==> config.mk <==
export PLATFORM = ihp-sg13g2
export DESIGN_NAME = logic_unit_pipe
export DESIGN_NICKNAME = d
export VERILOG_FILES = /design/src/rtl/logic_unit_pkg.sv /design/src/rtl/logic_unit_stage.sv /design/src/rtl/logic_unit_pipe.sv
export SDC_FILE = /design/constraint.sdc
export NUM_CORES = 1
export LEC_CHECK = 0
export CORE_UTILIZATION = 50
export DETAILED_ROUTE_END_ITERATION = 16
export DONT_BUFFER_PORTS = 1
export PLACE_DENSITY = 0.75
export SYNTH_ARGS = -nofsm -noshare
export SYNTH_HDL_FRONTEND = slang
export SYNTH_SLANG_ARGS = --single-unit
export TNS_END_PERCENT = 50
==> constraint.sdc <==
create_clock -name clk -period 1.75 [get_ports clk]
set_clock_uncertainty 0.05 [all_clocks]
set_input_delay 0.35 -clock clk [delete_from_list [all_inputs] [get_ports clk]]
set_output_delay 0.35 -clock clk [all_outputs]
set_load 0.02 [all_outputs]
==> src/rtl/logic_unit_pkg.sv <==
// Shared opcode encoding for the pipelined bitwise logic unit.
package logic_unit_pkg;

    localparam int OP_W = 3;

    localparam logic [OP_W-1:0] OP_AND    = 3'd0;
    localparam logic [OP_W-1:0] OP_OR     = 3'd1;
    localparam logic [OP_W-1:0] OP_XOR    = 3'd2;
    localparam logic [OP_W-1:0] OP_NAND   = 3'd3;
    localparam logic [OP_W-1:0] OP_NOR    = 3'd4;
    localparam logic [OP_W-1:0] OP_XNOR   = 3'd5;
    localparam logic [OP_W-1:0] OP_NOT_A  = 3'd6;
    localparam logic [OP_W-1:0] OP_PASS_A = 3'd7;

endpackage

==> src/rtl/logic_unit_stage.sv <==
// One valid/ready register slice: holds a single payload and its valid bit.
module logic_unit_stage #(
    parameter int W = 10
) (
    input  logic         clk,
    input  logic         rst_n,
    input  logic         in_valid,
    output logic         in_ready,
    input  logic [W-1:0] in_data,
    output logic         out_valid,
    input  logic         out_ready,
    output logic [W-1:0] out_data
);

    // Accept when empty, or when the held entry leaves on this same edge.
    assign in_ready = !out_valid || out_ready;

    always_ff @(posedge clk or negedge rst_n) begin
        if (!rst_n) begin
            out_valid <= 1'b0;
            out_data  <= '0;
        end else if (in_ready) begin
            out_valid <= in_valid;
            if (in_valid) begin
                out_data <= in_data;
            end
        end
    end

endmodule

==> src/rtl/logic_unit_pipe.sv <==
// Bitwise logic unit: result and zero/ones flags computed up front, then
// carried through a chain of PIPE_STAGES valid/ready slices.
module logic_unit_pipe
    import logic_unit_pkg::*;
#(
    parameter int WIDTH       = 8,
    parameter int PIPE_STAGES = 2,
    parameter int CNT_W       = 16
) (
    input  logic             clk,
    input  logic             rst_n,
    input  logic             in_valid,
    output logic             in_ready,
    input  logic [WIDTH-1:0] in_a,
    input  logic [WIDTH-1:0] in_b,
    input  logic [OP_W-1:0]  in_op,
    output logic             out_valid,
    input  logic             out_ready,
    output logic [WIDTH-1:0] out_y,
    output logic             out_zero,
    output logic             out_ones,
    output logic [CNT_W-1:0] op_count
);

    localparam int PW = WIDTH + 2;

    // Handshake: a transfer happens on a rising edge where valid and ready are
    // both high; valid never waits on ready, ready may depend on out_ready.

    logic             ready_en;
    logic [WIDTH-1:0] y_c;
    logic             v [PIPE_STAGES+1];
    logic             r [PIPE_STAGES+1];
    logic [PW-1:0]    d [PIPE_STAGES+1];

    // Holds in_ready low until the first clock edge after reset release.
    always_ff @(posedge clk or negedge rst_n) begin
        if (!rst_n) begin
            ready_en <= 1'b0;
        end else begin
            ready_en <= 1'b1;
        end
    end

    always_comb begin
        y_c = '0;
        case (in_op)
            OP_AND:    y_c = in_a & in_b;
            OP_OR:     y_c = in_a | in_b;
            OP_XOR:    y_c = in_a ^ in_b;
            OP_NAND:   y_c = ~(in_a & in_b);
            OP_NOR:    y_c = ~(in_a | in_b);
            OP_XNOR:   y_c = ~(in_a ^ in_b);
            OP_NOT_A:  y_c = ~in_a;
            OP_PASS_A: y_c = in_a;
            default:   y_c = in_a;
        endcase
    end

    assign v[0]     = in_valid && ready_en;
    assign d[0]     = {(y_c == '0), (y_c == '1), y_c};
    assign in_ready = r[0] && ready_en;

    for (genvar g = 0; g < PIPE_STAGES; g++) begin : g_stage
        logic_unit_stage #(
            .W(PW)
        ) u_stage (
            .clk      (clk),
            .rst_n    (rst_n),
            .in_valid (v[g]),
            .in_ready (r[g]),
            .in_data  (d[g]),
            .out_valid(v[g+1]),
            .out_ready(r[g+1]),
            .out_data (d[g+1])
        );
    end

    assign r[PIPE_STAGES]                = out_ready;
    assign out_valid                     = v[PIPE_STAGES];
    assign {out_zero, out_ones, out_y}   = d[PIPE_STAGES];

    always_ff @(posedge clk or negedge rst_n) begin
        if (!rst_n) begin
            op_count <= '0;
        end else if (in_valid && in_ready && (op_count != '1)) begin
            op_count <= op_count + 1'b1;
        end
    end

endmodule
* Yosys cells after proc, flatten, opt, wreduce, memory -nomap -nowiden
Index checks and enable logic that the tools add are counted.
** Storage, ports and cells
- Memory bits (read-only) :: 0
- Memories kept :: 0
- Bits of input ports :: 23
- RAM bits :: 0
- Logic and storage cells :: 36
- Bits in registers :: 39
- Output and inout bits :: 28
- Latch bits :: 0
** Operators by class
- $add $sub $neg :: 1
- Shift-type cells :: 0
- Mux-type cells :: 1
- Bitwise logic cells :: 7
- Multiply operators :: 0
- $lt $le $gt $ge :: 0
- Eq/ne operators :: 9
- Div/mod/pow operators :: 0
- Reduce and logical (&&, ||, !) cells :: 12
** Operator list (count)
- case mux 8 bit (8 select lines) :: 1
- NOT 8 bit :: 4
- adder 16 x 1 -> 16 bit, second input constant :: 1
- != test 16 bit, second input constant :: 1
- == test 3 bit, second input constant :: 4
- AND 8 bit :: 1
- == test 8 bit, second input constant :: 1
- logical NOT 8 bit :: 1
- OR 8 bit :: 1
- XOR 8 bit :: 1
- == test 3 x 2 -> 1 bit, second input constant :: 2
- logical AND 1 bit :: 4
- AND reduction 2 bit :: 2
- == test 3 x 1 -> 1 bit, second input constant :: 1
- logical NOT 3 bit :: 1
- logical NOT 1 bit :: 2
- logical OR 1 bit :: 2

* Longest topological paths before layout
Gate-level depths: netlist of run 1.
- Depth in word-level cells :: 6
- Depth in mapped cells :: 7
- Mapped depth without buffers :: 6

* Cells and area by module
A second synthesis of run 1 with hierarchy kept.
** Unflattened totals
- Cells, all modules :: 229
- Area, all modules :: 4080.5 µm²
** By module, submodules not included
- logic_unit_pipe :: cells each 179, seq. area each 832.8 µm², area each 2523.8 µm², times used 1
- logic_unit_stage :: cells each 25, seq. area each 538.9 µm², area each 778.4 µm², times used 2

* Worst setup path after synthesis of run 1
No wires, ideal clock.
- Path kind :: in2reg
- Start point :: input port out_ready
- End point :: register op_count[10]
- Data arrival time :: 1.151 ns
- Data required time :: 1.575 ns
- Setup time :: 0.125 ns
- Stages on the path :: 7
- Path slack :: 0.424 ns
- Path buffers :: 1
- Cell sequence :: nand3b_1 -> nand3_1 -> buf_1 -> inv_1 -> o21ai_1 -> nor4_1 -> xor2_1
** On the way
- Word-level cells in the longest chain between the ends :: 5
** RTL lines
- start, declared :: line logic_unit_pipe.sv:18 : input logic out_ready,
- logical OR 1 bit (2 in a row) :: line logic_unit_stage.sv:16 : assign in_ready = !out_valid || out_ready;
- logical AND 1 bit :: line logic_unit_pipe.sv:62 : assign in_ready = r[0] && ready_en;
- logical AND 1 bit (2 in a row) :: line logic_unit_pipe.sv:86 : end else if (in_valid && in_ready && (op_count != '1)) begin
- end signal, assigned :: line logic_unit_pipe.sv:87 : op_count <= op_count + 1'b1;
- end, declared :: line logic_unit_pipe.sv:22 : output logic [CNT_W-1:0] op_count
Every way passes these cells.
A chain may end at the register's enable or synchronous reset.

* Worst setup path in the final report of run 1
- Start point :: register op_count[0]
- End point :: register op_count[12]
** On the way
- Word-level cells in the longest chain between the ends :: 2
- Elaborated cells on any way between the ends :: 3
- Those cells by class :: 1 x add/sub; 1 x eq/ne; 1 x reduce/logical
** RTL lines
- branches (longest 2 deep; another with adder 16 x 1 -> 16 bit)
Several ways; the timed one is not identified.

==> results.toml, run 1 <==
[layout]
num_antenna_cells = 0
fin_util_pct = 52.0
nets = 249
n_fill_cell = 420
multi_input_area_sq_um = 1870
area_delta_synth_final_pct = 1.52
seqCellArea_sq_um = 1910
drive_gt1_share_pct = 5.78

[detailed_routing]
drt_iter0_drc = 92
vias = 1510
route.detailed.wl_per_inst_um = 25.8
drc = 0
first_pass_iters = 4
wl_metal4_um = 103
drt_wl_total_mm = 5.82
wl_metal2_mm = 2.88
viasPerCell = 6.71
dr_wl_metal3_mm = 2.83
antenna_left = 0

[worst_hold_path]
holdCritPathClass = "in -> async"

[pwr]
ir_drop_mv = 3.03
power_leakage_nw = 251
power.density_nw_per_um2 = 545

[worst_setup_path]
critPathCaptureType = "register"
crit_path_max_fanout = 6
r2r_start = "op_count[0]"
cp-startpoint = "op_count[0]"
crit_arrival_ns = 1.56
crit_required_ns = 1.78
crit_type = "reg -> reg"
crit_path_start_kind = "register"

[placement]
port_buffers = 0
place_congestion = 0.512
dp_hpwl_mm = 4.49

[clock_tree]
clock_path_buffers = 2
tritoncts = "built"
cts.repair.resized = 0
cts_made_buffers = 9
hold_buffers = 0
htree_levels = 3
cts_sinks = 39
path_clk_slew_ns = 0.04
postCtsSetupRepairBufs = 0
clk_latency_ns = 0.22
cts-root-buf = "buf_4"

[grt]
overflow = 0
grt_pass1_vias = 1531
grt_pass1_wl_mm = 9.45
grt_max_degree = 40
grtUsageTotal_pct = 5.35
antenna_found_initial = 0

[sta]
slew_headroom_pct = 87.8
finalSetupViolCount = 0
rsz0062_at_grt = "false"
worst_slew_pin_slew_ns = 0.307
drv_fanout = 0
whs_ns = 0.181
hold_viol = 0
period_needed_ns = 1.52
setup_tns_ns = 0
max_freq_mhz = 657
fin_crit_sh_pct = 87.0
slew_viol_final = 0

[die]
die_h_um = 124
die_w_um = 124
die_area_sq_um = 15300
std_cell_rows = 23
ios = 51
core_sq_um = 7680
start_util_pct = 51.3
tap_cells = 0

[synthesis]
ys_types = 29
syn_nets = 248
avgSynthCellArea_sq_um = 17.5
syn_area_sq_um = 3940
ys_warn_count = 1
syn_inst = 225
ys_seq_area_share_pct = 48.6
yosys_register_bits = 39

[job]
cap_violations = 0

[status]
outcome = "completed"
-- kinds of logic after synthesis --
group / after synthesis / share of synthesized area, %
AND/OR/NAND/NOR: 75 / 18.6
flip-flops: 39 / 48.6
multiplexers: 17 / 7.84
buffers and inverters: 22 / 3.83
AO/OA/AOI/OAI: 49 / 12.9
other: 1 / 0.184
XOR/XNOR: 22 / 8.12
-- cells in the final DEF (no fill, tap or decap), drive strengths merged, types with 5 or more instances in the layout --
cell    synthesis  layout
a22oi          11      11
inv             7       8
xnor2          13      13
nor2b           5       5
nand3           6       6
buf            15      14
nand4           8       8
o21ai          17      17
a21o            6       6
xor2            9       9
nor2            9       9
nand3b         10      10
a21oi          11      11
mux2           17      17
nand2b          6       6
nand2          14      14
dfrbpq         39      39
nor4            6       6
-- power breakdown --
part	internal (mW)	total [mW]	switching (mW)
sequential	1.43	1.61	0.180
combinational	0.125	0.197	0.0718
clock	0.190	0.368	0.178
total	1.75	2.18	0.430
-- synthesized netlist by cell type (all sizes together) --
| cell | count | share of area (%) |
|---|---|---|
| a21o | 6 | 1.9 |
| a21oi | 11 | 2.5 |
| a221oi | 4 | 1.5 |
| a22oi | 11 | 3.0 |
| and2 | 4 | 0.92 |
| and4 | 2 | 0.78 |
| buf | 15 | 2.9 |
| dfrbpq | 39 | 49 |
| inv | 7 | 0.97 |
| mux2 | 17 | 7.8 |
| nand2 | 14 | 2.7 |
| nand2b | 6 | 1.4 |
| nand3 | 6 | 1.4 |
| nand3b | 10 | 3.2 |
| nand4 | 8 | 2.2 |
| nor2 | 9 | 1.8 |
| nor2b | 5 | 1.2 |
| nor3 | 4 | 1.1 |
| nor4 | 6 | 1.7 |
| o21ai | 17 | 3.9 |
| or3 | 1 | 0.32 |
| tiehi | 1 | 0.18 |
| xnor2 | 13 | 4.8 |
| xor2 | 9 | 3.3 |
-- per-stage QoR --
stage	area, sq um	total power, mW	cells	setup slack [ns]
floorplan	3940	1.80	225	0.424
global placement	3860	1.83	215	0.279
detailed placement	3860	1.84	215	0.245
CTS	4000	2.20	225	0.239
global route	4000	2.27	225	0.100
finish	4000	2.18	225	0.228
-- worst max-delay path: stages, from the launching register on --
cell      delay, ns
dfrbpq_1       0.29
and4_2         0.26
nand4_1        0.25
nor2_2         0.18
nand2_2        0.09
nor3_1         0.14
xnor2_1        0.13
-- registers in the layout, summed over array words and instances (netlist names) --
name,cells
g_stage.u_stage.out_data,20
op_count,16
g_stage.u_stage.out_valid,2
ready_en,1
-- final timing paths --
kind	slack [ns]	cells past startpoint	to
worst max-delay path	0.23	6	op_count[12]
worst min-delay path	0.18	0	op_count[3]
worst max register to register	0.23	6	op_count[12]
worst min register to register	0.24	2	g_stage[0].u_stage.out_data[8]
max in group asynchronous	1.44	0	g_stage[0].u_stage.out_data[0]
min in group clk	0.24	2	g_stage[1].u_stage.out_valid
-- area by class of cell --
type | count | area share (%)
multi-input combinational | 163 | 46.7
timing repair buffer | 5 | 0.908
sequential | 39 | 47.8
inverter | 7 | 0.954
clock inverter | 1 | 0.136
clock buffer | 9 | 3.27
tie | 1 | 0.182
-- layer usage --
layer,track usage [%],vias up,share of wire [%]
Metal1,-,832,-
Metal2,13.0,650,49
Metal3,8.92,28,49
Metal4,0,0,1.8
Metal5,0,-,0
No activity file was read; power rests on OpenSTA's default activity.
==> inputs of run 2 (changes only) <==
==> constraint.sdc (replaced) <==
create_clock -name clk -period 1.75 [get_ports clk]
set_clock_uncertainty 0.05 [all_clocks]
set_input_delay 0.175 -clock clk [delete_from_list [all_inputs] [get_ports clk]]
set_output_delay 0.175 -clock clk [all_outputs]
set_load 0.02 [all_outputs]
==> results.toml, run 2 (same netlist as run 1, synthesis figures left out) <==
[status]
outcome = "completed"

[detailed_routing]
drt_iter0_drc = 91
antenna_left = 0
viasPerCell = 6.60
vias = 1491
route.detailed.wl_per_inst_um = 26.5
wl_metal4_um = 13
drt_wl_total_mm = 5.98
first_pass_iters = 4
wl_metal2_mm = 3.13
drc = 0
dr_wl_metal3_mm = 2.84

[sta]
fin_crit_sh_pct = 87.4
finalSetupViolCount = 0
rsz0062_at_grt = "false"
slew_viol_final = 0
slew_headroom_pct = 88.1
hold_viol = 0
setup_ws_ns = 0.221
drv_fanout = 0
period_needed_ns = 1.53
max_freq_mhz = 654
setup_tns_ns = 0
worst_slew_pin_slew_ns = 0.298

[clock_tree]
path_clk_slew_ns = 0.04
clock_path_buffers = 2
cts_sinks = 39
cts_made_buffers = 9
postCtsSetupRepairBufs = 0
htree_levels = 3
tritoncts = "built"
cts-root-buf = "buf_4"
clk_latency_ns = 0.21

[worst_setup_path]
critPathCaptureType = "register"
rrSetupSlack_ns = 0.22
rr_worst_depth = 6
r2r_start = "op_count[0]"
cp_cell_sequence = "and4_2, nand4_1, nor2_2, nand2_2, nor3_1, xnor2_1"
crit_required_ns = 1.78
crit_path_start_kind = "register"
crit_type = "reg -> reg"
slowest_delay_ns = 0.29
crit_path_max_fanout = 6
crit_arrival_ns = 1.56
rr_endpoint = "op_count[12]"
critPathSlowestCell = "dfrbpq_1"

[die]
start_util_pct = 51.3
std_cell_rows = 23
ios = 51
die_h_um = 124
die_area_sq_um = 15300
core_sq_um = 7680
tap_cells = 0
die_w_um = 124

[grt]
overflow = 0
antenna_found_initial = 0
grtUsageTotal_pct = 5.45
grt_pass1_wl_mm = 9.61
grt_max_degree = 40
grt_pass1_vias = 1568

[worst_hold_path]
holdCritPathClass = "in -> async"

[layout]
num_antenna_cells = 0
drive_gt1_share_pct = 5.75
largest-register = "g_stage.u_stage.out_data"
seqCellArea_sq_um = 1910
mostFrequentLayoutCells = "39 x dfrbpq_1, 17 x mux2_1, 17 x o21ai_1"
largest_register_ffs = 20
final_area_sq_um = 4010
layout_commonest_cell = "dfrbpq_1"
nets = 250
area_delta_synth_final_pct = 1.94
largestRegisters = "g_stage.u_stage.out_data (20), op_count (16), g_stage.u_stage.out_valid (2)"
multi_input_area_sq_um = 1870
final_cells = 226
n_fill_cell = 425

[placement]
pre_cts_ws_ns = 0.242
place_congestion = 0.522
dpl_cell_area_sq_um = 3860
dp_cells = 215
port_buffers = 0
dp_hpwl_mm = 4.49

[job]
cap_violations = 0

[pwr]
ir_drop_mv = 1.63
power_leakage_nw = 248
power.density_nw_per_um2 = 544
fin_total_pwr_mw = 2.18
run 2: critical path, delay by kind of cell, from the launching register on:
kind | cells | cell delay (ns)
xor gates and xnor gates | 1 | 0.12
DFF | 1 | 0.29
and+or+nand+nor | 5 | 0.94
run 2: cell type report:
| type | instances | area share [%] |
|---|---|---|
| Clock inverter | 1 | 0.136 |
| Clock buffer | 9 | 3.26 |
| Timing Repair Buffer | 6 | 1.31 |
| Multi-Input combinational cell | 163 | 46.5 |
| Sequential cell | 39 | 47.6 |
| Tie cell | 1 | 0.181 |
| Inverter | 7 | 0.950 |
run 2: per-stage QoR:
step                      hold slack, ns  util, %
final                            0.00707     52.2
after CTS                         0.0103     52.0
after global placement             0.229     50.3
after global routing             0.00307     52.2
after floorplan                    0.212        -
after detailed placement           0.234     50.3
run 2: worst max path at each step:
stage	slack, ns	from	endpoint	cells past startpoint
floorplan	0.43	op_count[0]	op_count[12]	6
global placement	0.32	op_count[0]	op_count[12]	6
detailed placement	0.24	op_count[0]	op_count[12]	6
CTS	0.23	op_count[8]	op_count[10]	6
global route	0.08	op_count[8]	op_count[10]	6
finish	0.22	op_count[0]	op_count[12]	6
run 2: where the power goes:
| group | total [mW] | internal [mW] | switching, mW |
|---|---|---|---|
| clock network | 0.370 | 0.190 | 0.180 |
| registers | 1.61 | 1.43 | 0.181 |
| logic | 0.199 | 0.127 | 0.0725 |
| total | 2.18 | 1.75 | 0.433 |
run 2: metal layers:
| layer | track usage [%] | part of all wire, % | vias up |
|---|---|---|---|
| Metal1 | - | - | 834 |
| Metal2 | 13.2 | 52 | 653 |
| Metal3 | 9.10 | 47 | 4 |
| Metal4 | 0 | 0.22 | 0 |
| Metal5 | 0 | 0 | - |
run 2: timing repair:
item | CTS | global route
hold endpoints to repair | 0 | 1
resized for setup | 0 | 0
hold buffers | 0 | 1
==> inputs of run 3 (changes only) <==
--- a/config.mk
+++ b/config.mk
@@ -8,6 +8,7 @@
 export CORE_UTILIZATION = 50
 export DETAILED_ROUTE_END_ITERATION = 16
 export DONT_BUFFER_PORTS = 1
+export MAX_ROUTING_LAYER = Metal4
 export PLACE_DENSITY = 0.75
 export SYNTH_ARGS = -nofsm -noshare
 export SYNTH_HDL_FRONTEND = slang
==> results.toml, run 3 (same netlist as run 1, synthesis figures left out) <==
[status]
outcome = "completed"

[worst_setup_path]
critPathSlowestCell = "dfrbpq_1"
slowest_delay_ns = 0.29
crit_required_ns = 1.78
crit_path_max_fanout = 6
crit_arrival_ns = 1.54
critPathCaptureType = "register"
crit_type = "reg -> reg"
cp_cell_sequence = "and4_2, nand4_1, nor2_2, nand2_2, nor3_1, xnor2_1"
crit_path_start_kind = "register"

[die]
die_w_um = 124
start_util_pct = 51.3
std_cell_rows = 23
die_h_um = 124
tap_cells = 0
ios = 51
core_sq_um = 7680
die_area_sq_um = 15300

[sta]
slew_headroom_pct = 88.0
max_freq_mhz = 661
worst_slew_pin_slew_ns = 0.302
rsz0062_at_grt = "false"
fin_crit_sh_pct = 86.5
hold_viol = 0
slew_viol_final = 0
whs_ns = 0.00899
drv_fanout = 0
setup_ws_ns = 0.237
period_needed_ns = 1.51
finalSetupViolCount = 0
setup_tns_ns = 0

[worst_hold_path]
holdCritPathClass = "in -> async"

[layout]
drive_gt1_share_pct = 5.75
largestRegisters = "g_stage.u_stage.out_data (20), op_count (16), g_stage.u_stage.out_valid (2)"
seqCellArea_sq_um = 1910
n_fill_cell = 425
multi_input_area_sq_um = 1870
largest-register = "g_stage.u_stage.out_data"
num_antenna_cells = 0
area_delta_synth_final_pct = 1.94
largest_register_ffs = 20
nets = 250
fin_util_pct = 52.2
layout_commonest_cell = "dfrbpq_1"
final_area_sq_um = 4010
mostFrequentLayoutCells = "39 x dfrbpq_1, 17 x mux2_1, 17 x o21ai_1"

[grt]
grt_pass1_vias = 1581
antenna_found_initial = 0
overflow = 0
grt_pass1_wl_mm = 9.61
grt_max_degree = 40
grtUsageTotal_pct = 7.60

[pwr]
power.density_nw_per_um2 = 544
ir_drop_mv = 1.63
power_leakage_nw = 248

[detailed_routing]
drt_wl_total_mm = 5.99
drt_iter0_drc = 86
viasPerCell = 6.65
drc = 0
antenna_left = 0
route.detailed.wl_per_inst_um = 26.5
first_pass_iters = 4
vias = 1502

[job]
cap_violations = 0

[clock_tree]
path_clk_slew_ns = 0.04
tritoncts = "built"
postCtsSetupRepairBufs = 0
cts_sinks = 39
cts_made_buffers = 9
clk_latency_ns = 0.21
clock_path_buffers = 2
cts-root-buf = "buf_4"
htree_levels = 3

[placement]
place_congestion = 0.650
dp_hpwl_mm = 4.49
dpl_cell_area_sq_um = 3860
pre_cts_ws_ns = 0.242
port_buffers = 0
run 3: cell counts in the layout (fill, tap and decap cells not counted):
Identical to the previous run, type by type.
run 3: worst max-delay path: cells and delay by family (launching register included):
| kind | cells | cell delay (ns) |
|---|---|---|
| simple gates | 5 | 0.91 |
| flops | 1 | 0.29 |
| xor+xnor | 1 | 0.12 |
run 3: cell type report:
class / count / share of cell area [%]
sequential: 39 / 47.6
multi-input combinational: 163 / 46.5
clock buffer: 9 / 3.26
timing repair buffer: 6 / 1.31
inverter: 7 / 0.950
tie: 1 / 0.181
clock inverter: 1 / 0.136
run 3: power breakdown:
group | internal [mW] | total, mW | switching, mW
Combinational | 0.127 | 0.199 | 0.0726
Clock | 0.190 | 0.368 | 0.178
Sequential | 1.43 | 1.61 | 0.181
Total | 1.75 | 2.18 | 0.432
run 3: layer usage:
metal	vias up	global-route usage (%)	wire, um
Metal1	834	-	-
Metal2	648	13.2	3120
Metal3	20	9.10	2840
Metal4	0	0	31
Metal5	-	-	0
run 3: final timing paths:
kind                                                   start                           end  slack (ns)  cells past startpoint
worst min register to register  g_stage[0].u_stage.out_valid  g_stage[1].u_stage.out_valid        0.24                      1
worst max register to register                   op_count[0]                  op_count[12]        0.24                      6
worst max-delay path                             op_count[0]                  op_count[12]        0.24                      6
max in group asynchronous                              rst_n                  op_count[12]        1.24                      1
worst min-delay path                                   rst_n                  op_count[14]       0.009                      0
min in group clk                                   out_ready  g_stage[1].u_stage.out_valid        0.06                      2
run 3: through the flow:
step           power (mW)  instances
3_5_place_dp         1.84        215
4_1_cts              2.20        225
3_3_place_gp         1.83        215
2_1_floorplan        1.80        225
6_report             2.18        226
5_1_grt              2.27        226
run 3: what timing repair did:
action / 4_1_cts / 5_1_grt
gates resized for setup: 0 / 0
hold buffers: 0 / 1
hold endpoints to repair: 0 / 1
